[src/rtl/float_to_int.sv]
// Converts one IEEE-754 single-precision operand to a signed 32-bit integer, truncating toward zero.
// Latency: output_z_stb rises 4 clk edges after the input handshake edge. One operation is in flight at a time.
// Backpressure: PUT_Z holds output_z until output_z_ack is seen. input_a_ack is only high in GET_A.
//
// Ports:
//   clk, rst               - system clock; asynchronous active-low reset
//   input_a / _stb / _ack  - float operand handshake (transfer when stb && ack at a rising edge)
//   output_z / _stb / _ack - integer result handshake (transfer when stb && ack at a rising edge)
//   Out-of-range values, Inf and NaN return the saturation marker 32'h80000000.
module float_to_int (
  input  logic        clk,
  input  logic        rst,
  input  logic [31:0] input_a,
  input  logic        input_a_stb,
  output logic        input_a_ack,
  output logic [31:0] output_z,
  output logic        output_z_stb,
  input  logic        output_z_ack
);

  typedef enum logic [2:0] {
    GET_A,
    UNPACK,
    SPECIAL,
    CONVERT,
    PUT_Z
  } state_t;

  state_t state, state_nxt;

  logic [31:0]        a_reg;
  logic               sign_r;
  logic [7:0]         exp_r;
  logic signed [9:0]  exp_unb;   // unbiased exponent
  logic [23:0]        mant_r;    // significand with the hidden 1 restored
  logic               spec_zero;
  logic               spec_sat;
  logic [31:0]        z_res;

  logic [31:0] m_ext;
  logic [9:0]  shl_amt;
  logic [9:0]  shr_amt;
  logic [31:0] mag;

  // State register
  always_ff @(posedge clk or negedge rst) begin
    if (!rst) begin
      state <= GET_A;
    end else begin
      state <= state_nxt;
    end
  end

  // Next-state logic
  always_comb begin
    state_nxt = state;
    case (state)
      GET_A:   if (input_a_ack && input_a_stb) state_nxt = UNPACK;
      UNPACK:  state_nxt = SPECIAL;
      SPECIAL: state_nxt = CONVERT;
      CONVERT: state_nxt = PUT_Z;
      PUT_Z:   if (output_z_stb && output_z_ack) state_nxt = GET_A;
      default: state_nxt = GET_A;
    endcase
  end

  // Magnitude alignment.
  // In the normal range (0 <= e <= 30) the left shift is at most 7 bits,
  // so the 24-bit significand always fits in 31 bits.
  // Outside that range the result is replaced by the special-case value.
  assign m_ext = {8'b0, mant_r};

  always_comb begin
    shl_amt = exp_unb - 10'sd23;
    shr_amt = 10'sd23 - exp_unb;
    if (exp_unb >= 10'sd23) begin
      mag = m_ext << shl_amt;
    end else begin
      mag = m_ext >> shr_amt;
    end
  end

  // Datapath and handshake registers
  always_ff @(posedge clk or negedge rst) begin
    if (!rst) begin
      input_a_ack  <= 1'b0;
      output_z_stb <= 1'b0;
      output_z     <= 32'h0;
      a_reg        <= 32'h0;
      sign_r       <= 1'b0;
      exp_r        <= 8'h0;
      exp_unb      <= 10'sd0;
      mant_r       <= 24'h0;
      spec_zero    <= 1'b0;
      spec_sat     <= 1'b0;
      z_res        <= 32'h0;
    end else begin
      case (state)
        GET_A: begin
          // ack comes up one edge after reset, then stays up until a transfer.
          if (input_a_ack && input_a_stb) begin
            a_reg       <= input_a;
            input_a_ack <= 1'b0;
          end else begin
            input_a_ack <= 1'b1;
          end
        end
        UNPACK: begin
          sign_r  <= a_reg[31];
          exp_r   <= a_reg[30:23];
          exp_unb <= $signed({2'b00, a_reg[30:23]}) - 10'sd127;
          mant_r  <= {1'b1, a_reg[22:0]};
        end
        SPECIAL: begin
          spec_zero <= (exp_r == 8'd0) || (exp_unb < 10'sd0);
          spec_sat  <= (exp_r != 8'd0) && ((exp_r == 8'hFF) || (exp_unb > 10'sd30));
        end
        CONVERT: begin
          if (spec_zero) begin
            z_res <= 32'h0;
          end else if (spec_sat) begin
            z_res <= 32'h8000_0000;
          end else if (sign_r) begin
            z_res <= -mag;
          end else begin
            z_res <= mag;
          end
        end
        PUT_Z: begin
          // The result is loaded once, when stb rises.
          // It then holds until the downstream handshake completes.
          if (!output_z_stb) begin
            output_z_stb <= 1'b1;
            output_z     <= z_res;
          end else if (output_z_ack) begin
            output_z_stb <= 1'b0;
            input_a_ack  <= 1'b1;
          end
        end
        default: begin
          input_a_ack <= 1'b0;
        end
      endcase
    end
  end

endmodule

[config.mk]
export PLATFORM = asap7
export DESIGN_NAME = float_to_int
export DESIGN_NICKNAME = d
export VERILOG_FILES = /design/src/rtl/float_to_int.sv
export SDC_FILE = /design/constraint.sdc
export NUM_CORES = 1
export LEC_CHECK = 0
export BUFFER_PORTS_ARGS = -buffer_cell BUFx2_ASAP7_75t_R
export CELL_PAD_IN_SITES_DETAIL_PLACEMENT = 0
export CELL_PAD_IN_SITES_GLOBAL_PLACEMENT = 1
export CORE_MARGIN = 1
export CORE_UTILIZATION = 52
export CORNER = BC
export CTS_CLUSTER_DIAMETER = 8
export DETAILED_ROUTE_END_ITERATION = 12
export PLACE_DENSITY = 0.95
export SETUP_SLACK_MARGIN = 2.0
export SYNTH_ARGS = -nofsm -noshare
export SYNTH_HDL_FRONTEND = slang
export SYNTH_SLANG_ARGS = --single-unit
[constraint.sdc]
# times in ps, capacitances in fF
create_clock -name clk -period 1105 [get_ports clk]
set_clock_uncertainty 15 [all_clocks]
set_input_delay 221 -clock clk [delete_from_list [all_inputs] [get_ports clk]]
set_output_delay 221 -clock clk [all_outputs]
set_load 1 [all_outputs]
# Word level (Yosys, flattened, before mapping)

Cells that the tools add are included.

Input port bits: 36
Output and inout bits: 34
Bits in registers: 146

Reductions and logical operators: 13
Bitwise gates (word level): 2
$lt $le $gt $ge: 3
Eq/ne operators: 9
Add/subtract/negate cells: 4
Mux-type cells: 13
Shift operators: 2

Operator list:

| operator                                                            | count |
|---|---|
| two-way mux 32 bit                                                  | 4 |
| negation 32 bit                                                     | 1 |
| << shifter 24 x 10 -> 32 bit                                        | 1 |
| >> shifter 24 x 10 -> 32 bit                                        | 1 |
| case mux 3 bit (5 select lines)                                     | 1 |
| greater-or-equal comparator 10 x 6 -> 1 bit (second input constant) | 1 |
| greater-than comparator 10 x 6 -> 1 bit (second input constant)     | 1 |
| < comparator 10 x 1 -> 1 bit (second input constant)                | 1 |
| subtractor 10 x 6 -> 10 bit (second input constant)                 | 1 |
| subtractor 6 x 10 -> 10 bit (first input constant)                  | 1 |
| subtractor 8 x 7 -> 9 bit (second input constant)                   | 1 |
| == test 8 bit (second input constant)                               | 1 |
| logical NOT 8 bit                                                   | 1 |
| inequality test 2 bit (second input constant)                       | 4 |
| nonzero test 8 bit                                                  | 1 |
| == test 3 x 2 -> 1 bit (second input constant)                      | 2 |
| two-way mux 3 bit                                                   | 2 |
| AND reduction 2 bit                                                 | 3 |
| two-way mux 1 bit                                                   | 5 |
| == test 3 x 1 -> 1 bit (second input constant)                      | 1 |
| == test 3 bit (second input constant)                               | 1 |
| logical AND 1 bit                                                   | 3 |
| logical NOT 3 bit                                                   | 1 |
| case mux 1 bit (3 select lines)                                     | 1 |
| 4 further kinds                                                     | 6 |

# Logic depth before layout (Yosys ltp)

Gate-level depths: netlist (run 1).

Depth after elaboration: 7
Mapped depth: 15
Depth with buffers taken out: 11

# Least setup slack after synthesis (run 1)

Ideal clock, no wire load.

Path kind: register to register
Start: register exp_unb[1]
End: register z_res[27]
Data required time: 1074.6 ps
Path slack: 709.6 ps
Library setup time: 15.4 ps
Cell stages (with the launch flop): 14
Buffers on the path: 2
Arrival: 365.0 ps
Period minus slack after synthesis: 395.4 ps
Cells stage by stage: DFFASRHQNx1 BUFx6f OR4x1 AND3x2 OA21x2 BUFx4f AO21x1 OA211x2 AO221x1 OR4x1 OR3x2 OR2x2 OR5x1 NAND3x1

Longest elaborated chain between the ends: 7
Elaborated cells between the ends (all ways): 10
Classes of those cells: add/sub: 3; order compare: 1; shift: 2; mux: 4

Ends and longest elaborated chain:

| element                                                                      | line   | RTL |
|---|---|---|
| start: declaration                                                           | 34     | `logic signed [9:0] exp_unb;` |
| start signal: assignment                                                     | 111    | `exp_unb <= $signed({2'b00, a_reg[30:23]}) - 10'sd127;` |
| subtractor 6 x 10 -> 10 bit or subtractor 10 x 6 -> 10 bit (tied branches)   | 75, 74 |  |
| >> shifter 24 x 10 -> 32 bit or << shifter 24 x 10 -> 32 bit (tied branches) | 79, 77 |  |
| two-way mux 32 bit *                                                         | 76     | `if (exp_unb >= 10'sd23) begin` |
| negation 32 bit                                                              | 124    | `z_res <= -mag;` |
| two-way mux 32 bit *                                                         | 123    | `end else if (sign_r) begin` |
| two-way mux 32 bit *                                                         | 121    | `end else if (spec_sat) begin` |
| two-way mux 32 bit *                                                         | 119    | `if (spec_zero) begin` |
| end signal: assignment                                                       | 124    |  |
| end signal: assignment                                                       | 126    | `z_res <= mag;` |
| end: declaration                                                             | 38     | `logic [31:0] z_res;` |

Every way passes the cells marked *; elsewhere a longest branch is shown, timed or not.
A chain may end at the register's enable or synchronous reset.

# Worst setup path after layout (run 1)

Start: register exp_unb[0]
End: register z_res[27]

The elaborated chain is that of the path after synthesis.

==> results.yml, run 1 <==
routing:
  detail_route.wirelength.m2_um: 1220
  finalWirelength_um: 3411
  detail_route.wl_per_cell_um: 2.319
  via_count: 12066
  wl_m4_um: 390
  drc: 0
  first_iter_violations: 430
  drtPass1Iterations: 4
  wl_m3_um: 1689
  ant_nets: 0
  viasPerCell: 8.203
hold_path:
  worstHoldPathType: "reg -> reg"
global_routing:
  grt_max_degree: 97
  grt_pass1_wl_um: 5347
  grt-ovfl-total: 0
  grtUsageTotal_pct: 10.82
  grt_pass1_vias: 10211
place:
  dp_slack_ps: 531.3
  placed_area_um2: 165.7
  dpl.hpwl_um: 2529
  gp_congestion: 0.6245
  io_buffers: 69
layout:
  nNetsFinal: 1366
  diodes: 0
  drive_gt1_share_pct: 33.06
  areaGrowthSynthToFinish_pct: 8.832
  final_cell_area_um2: 171.8
  fillCellCount: 1576
timing:
  fmax_mhz: 1658
  rsz0062_at_grt: "no"
  maxSlewViolCount: 0
  worst_slack_ps: 501.7
  finalSetupTns_ps: 0
  maxSlewHeadroom_pct: 41.96
  setup_viol_count_final: 0
  hold_violations: 0
  hold_ws_ps: 23.46
  tightest_slew_ps: 185.7
  min_period_ps: 603.3
  fin_crit_sh_pct: 54.59
floorplan:
  ioPinCount: 70
  dieHeight_um: 19.42
  coreArea_um2: 300.5
  initial_core_util_pct: 52.52
  die_w_um: 19.42
  rows: 64
  die-area_um2: 377.1
synthesis:
  yosys.cell_types.count: 43
  ys_seq_area_share_pct: 34.83
  synth_warnings: 1
  synth_top_area_cell: "DFFASRHQNx1"
  async_reset_ff_share_pct: 100.0
  synth_top_area_share_pct: 34.83
  avgSynthCellArea_um2: 0.1328
  synthFlopType: "DFFASRHQNx1"
  ys_seq_elements: 145
  syn-cell-area_um2: 157.8
  synthCells: 1188
  synthTopCellsByArea: "DFFASRHQNx1 35%, OA211x2 7.6%, AO21x1 6.5%"
clocking:
  cts_made_buffers: 17
  cts_setup_buffers: 0
  cts_tree: "done"
  cts_resized: 0
  clk-insertion-delay-late_ps: 64
  clkTransAtPathRegs_ps: 12
  cts_root_buf: "BUFx4"
  clk_path_buf_depth: 2
  clock-sinks: 145
  cts_hold_buf: 0
  cts-htree-levels: 4
setup_path:
  startpoint_type: "flip-flop"
  crit_chain: "BUFx6f > OR4x1 > AND3x2 > OA21x2 > OA211x2 > AO32x1 > AO21x1 > OR5x1 > OR3x2 > OR2x2 > OR5x1 > NAND3x1"
  cpMaxStageDelayCell: "DFFASRHQNx1"
  cp_data_arrival_time_ps: 636
  cp-end-kind: "flip-flop"
  cp_max_fo: 96
  cp_data_required_time_ps: 1138
  crit_buf_inv: 1
  path_class: "reg -> reg"
  path_common_cell: "OR5x1"
  critPathTopFamily: "simple AND/OR/NAND/NOR gates"
  slowest_delay_ps: 107
power_and_ir_drop:
  power.internal_mw: 1.106
  swShare_pct: 43.88
  p_switching_mw: 0.8652
  power.density_mw_per_mm2: 11480
  p_total_mw: 1.972
  p_leak_nw: 90.35
  combPwrFrac_pct: 67.8
  p_clk_share_pct: 9.6
  peakVddDrop_mv: 3.105
  seq_power_share_pct: 22.6
job:
  drv_cap: 0
run_status:
  status: "completed"
power groups by stage:
stage               registers, mW  logic, mW  clock network, mW
detailed placement          0.450       1.32                  0
CTS                         0.445       1.32              0.191
global route                0.453       1.38              0.197
floorplan                   0.407       1.24                  0
finish                      0.445       1.34              0.189
global placement            0.448       1.31                  0
synth_stat cells (5+ instances only):
| master | n |
|---|---|
| XNOR2x2 | 28 |
| AND2x2 | 52 |
| AND3x1 | 74 |
| AO22x1 | 9 |
| INVx1 | 83 |
| OR3x1 | 38 |
| BUFx3 | 19 |
| AOI21x1 | 40 |
| OAI22x1 | 23 |
| AOI221x1 | 7 |
| OAI21x1 | 12 |
| NAND2x1 | 80 |
| OA31x2 | 7 |
| OA211x2 | 103 |
| XOR2x2 | 8 |
| OR4x1 | 11 |
| AND4x1 | 11 |
| DFFASRHQNx1 | 145 |
| NOR2x1 | 45 |
| AO21x1 | 118 |
| AO221x1 | 13 |
| BUFx6f | 5 |
| OA21x2 | 100 |
| AO32x1 | 32 |
| OR5x1 | 6 |
| OR2x2 | 19 |
| BUFx2 | 72 |
routing by layer:
metal | up-vias | track usage, %
M7 | - | 0
M1 | 4460 | -
M5 | 4 | 2.847
M3 | 893 | 21.56
M2 | 6604 | 25.57
M6 | 0 | 0
M4 | 105 | 2.889
path summary, 6_finish.rpt:
path,start,to,slack [ps],depth (start not counted)
min in group asynchronous,rst,output_z[21],155,1
max in group asynchronous,rst,mant_r[17],799,2
setup / recovery,exp_unb[0],z_res[27],502,12
hold reg to reg,z_res[9],z_res[9],23,1
setup reg to reg,exp_unb[0],z_res[27],502,12
hold / removal,z_res[9],z_res[9],23,1
worst register-to-register path, stage by stage, from the launching register on:
cell         delay, ps
DFFASRHQNx1        107
BUFx6f              59
OR4x1               72
AND3x2              19
OA21x2              51
OA211x2             58
AO32x1              23
AO21x1              20
OR5x1               52
OR3x2               42
OR2x2               22
OR5x1               33
NAND3x1             14
cell families after synthesis:
| kind of cell | Yosys count | synth area share (%) |
|---|---|---|
| AO/OA/AOI/OAI | 475 | 34.08 |
| buffers and inverters | 182 | 7.326 |
| other | 1 | 0.02772 |
| flip-flops | 145 | 34.83 |
| AND/OR/NAND/NOR | 348 | 19.96 |
| XOR/XNOR | 37 | 3.769 |
final cells by class:
cell class | instances | area [um^2] | area share [%]
Inverter | 84 | 3.689 | 2.148
Sequential cell | 145 | 54.97 | 32.00
Clock inverter | 12 | 2.027 | 1.180
Multi-Input combinational cell | 860 | 91.27 | 53.14
Clock buffer | 20 | 3.689 | 2.148
Tie cell | 145 | 6.342 | 3.693
Tap cell | 128 | 3.732 | 2.173
Timing Repair Buffer | 77 | 6.036 | 3.514
metrics by stage:
step | cells | util (%)
CTS | 1470 | 57.06
global route | 1471 | 57.16
finish | 1471 | 57.16
global placement | 1438 | 55.15
floorplan | 1332 | -
detailed placement | 1438 | 55.15
cell usage in the layout, fill, tap and decap left out, drive strengths merged, types with 40 or more instances in the layout:
cell / count
DFFASRHQN: 145
TIEHI: 145
AO21: 118
OA211: 103
OA21: 100
BUF: 97
INV: 92
NAND2: 80
AND3: 75
AND2: 52
NOR2: 45
AOI21: 40
OR3: 40
Note: power is estimated with default switching activity, not from simulation.
==> run 2: changes to the inputs <==
Settings changed: CORE_UTILIZATION 52 to 45, PLACE_DENSITY 0.95 to 0.88.
Clock period 1105 ps to 531 ps, I/O delays scaled along.
==> results.yml, run 2 (synthesis gave the netlist of run 1 again) <==
setup_path:
  startpoint_type: "flip-flop"
  crit_buf_inv: 0
  path_class: "reg -> reg"
  rrSetupSlack_ps: 42
  crit_chain: "OR4x1 > AND3x2 > OA21x2 > OA211x2 > AO32x1 > AO21x1 > OR5x1 > OR3x2 > OR2x2 > OR5x1 > NAND3x1"
  slowest_delay_ps: 86
  cp_max_fo: 33
  path_common_cell: "OR5x1"
  cp_data_arrival_time_ps: 522
  cp-end-kind: "flip-flop"
  critPathTopFamily: "simple AND/OR/NAND/NOR gates"
  rr_worst_depth: 11
  cp_data_required_time_ps: 564
  r2r_start: "exp_unb[1]"
  r2r_end: "z_res[27]"
  cpMaxStageDelayCell: "DFFASRHQNx1"
floorplan:
  ioPinCount: 70
  rows: 69
  dieHeight_um: 20.73
  die-area_um2: 429.6
  initial_core_util_pct: 45.34
  die_w_um: 20.73
  coreArea_um2: 348.1
run_status:
  status: "completed"
timing:
  fin_crit_sh_pct: 92.03
  setup_viol_count_final: 0
  fmax_mhz: 2046
  worst_slack_ps: 42.32
  rsz0062_at_grt: "no"
  min_period_ps: 488.7
  hold_violations: 0
  maxSlewHeadroom_pct: 22.49
  maxSlewViolCount: 0
  finalSetupTns_ps: 0
  tightest_slew_ps: 248.0
hold_path:
  worstHoldPathType: "reg -> reg"
  min_path_cells: 1
  holdPathEnd: "z_res[20]"
  min_from: "z_res[20]"
power_and_ir_drop:
  peakVddDrop_mv: 5.930
  swShare_pct: 43.26
  p_clk_share_pct: 9.4
  power.density_mw_per_mm2: 23890
  combPwrFrac_pct: 68.8
  p_switching_mw: 1.786
  power.internal_mw: 2.343
  seq_power_share_pct: 21.9
  p_leak_nw: 91.89
place:
  dpl.hpwl_um: 2699
  dp_slack_ps: 54.38
  io_buffers: 69
  placed_cells: 1468
  gp_congestion: 0.6439
global_routing:
  grtUsageTotal_pct: 9.734
  grt_max_degree: 86
  grt_pass1_vias: 10439
  grt_pass1_wl_um: 5462
  grt-ovfl-total: 0
layout:
  fin_cells: 1498
  diodes: 0
  fillCellCount: 1844
  drive_gt1_share_pct: 33.90
  layout_common_cells: "145 x DFFASRHQNx1, 145 x TIEHIx1, 118 x AO21x1, 103 x OA211x2, 100 x OA21x2"
  nNetsFinal: 1385
  areaGrowthSynthToFinish_pct: 9.534
clocking:
  clk-insertion-delay-late_ps: 67
  clk_path_buf_depth: 2
  cts_root_buf: "BUFx4"
  clock-sinks: 145
  cts_tree: "done"
  cts_setup_buffers: 0
  cts_made_buffers: 17
  cts-htree-levels: 4
  cts_resized: 0
  cts_hold_buf: 0
  clkTransAtPathRegs_ps: 12
routing:
  viasPerCell: 8.075
  drtPass1Iterations: 4
  drc: 0
  via_count: 12097
  ant_nets: 0
  detail_route.wl_per_cell_um: 2.329
  finalWirelength_um: 3489
  first_iter_violations: 365
job:
  drv_cap: 0
run 2: cell types whose count changed in the layout (fill, tap and decap cells not counted), sizes merged:
cell	delta
BUF	+21
CKINVDC	-4
run 2: layout make-up:
cell class,count,area (um^2),area share [%]
clock inverters,8,0.6561,0.3796
multi-input cells,860,91.27,52.80
repair buffers,96,7.757,4.487
well taps,138,4.024,2.328
tie cells,145,6.342,3.669
flip-flops and latches,145,54.97,31.80
clock buffers,22,4.155,2.404
inverters,84,3.689,2.134
run 2: metal layers:
metal,vias up,routed length (um),global-route usage (%),share of wire (%)
M7,-,0,0,0
M6,0,3,0,0.086
M5,4,79,2.492,2.3
M4,90,380,2.580,11
M3,836,1733,19.64,50
M2,6671,1291,22.84,37
M1,4496,-,-,-
run 2: per-stage QoR:
stage	hold WS, ps	util [%]	total power [mW]	instance area [um^2]
finish	23.49	49.66	4.129	172.9
floorplan	21.93	-	3.432	164.1
global placement	23.20	48.28	3.708	168.0
global route	24.07	49.66	4.260	172.9
detailed placement	23.50	48.28	3.724	168.0
CTS	23.70	49.66	4.112	172.9
run 2: worst max path at each step:
stage / from / to / slack, ps / cells past startpoint
after floorplan: exp_unb[1] / z_res[27] / 136 / 13
after CTS: exp_unb[1] / z_res[27] / 50 / 11
after detailed placement: exp_unb[1] / z_res[27] / 54 / 11
final: exp_unb[1] / z_res[27] / 42 / 11
after global routing: exp_unb[1] / z_res[27] / 37 / 11
after global placement: exp_unb[1] / z_res[27] / 58 / 11
run 2: power groups by stage:
stage	registers, mW	logic [mW]	clock network [mW]
6_report	0.903	2.84	0.388
5_1_grt	0.918	2.94	0.406
4_1_cts	0.904	2.82	0.393
3_5_place_dp	0.912	2.81	0
3_3_place_gp	0.907	2.80	0
2_1_floorplan	0.847	2.59	0
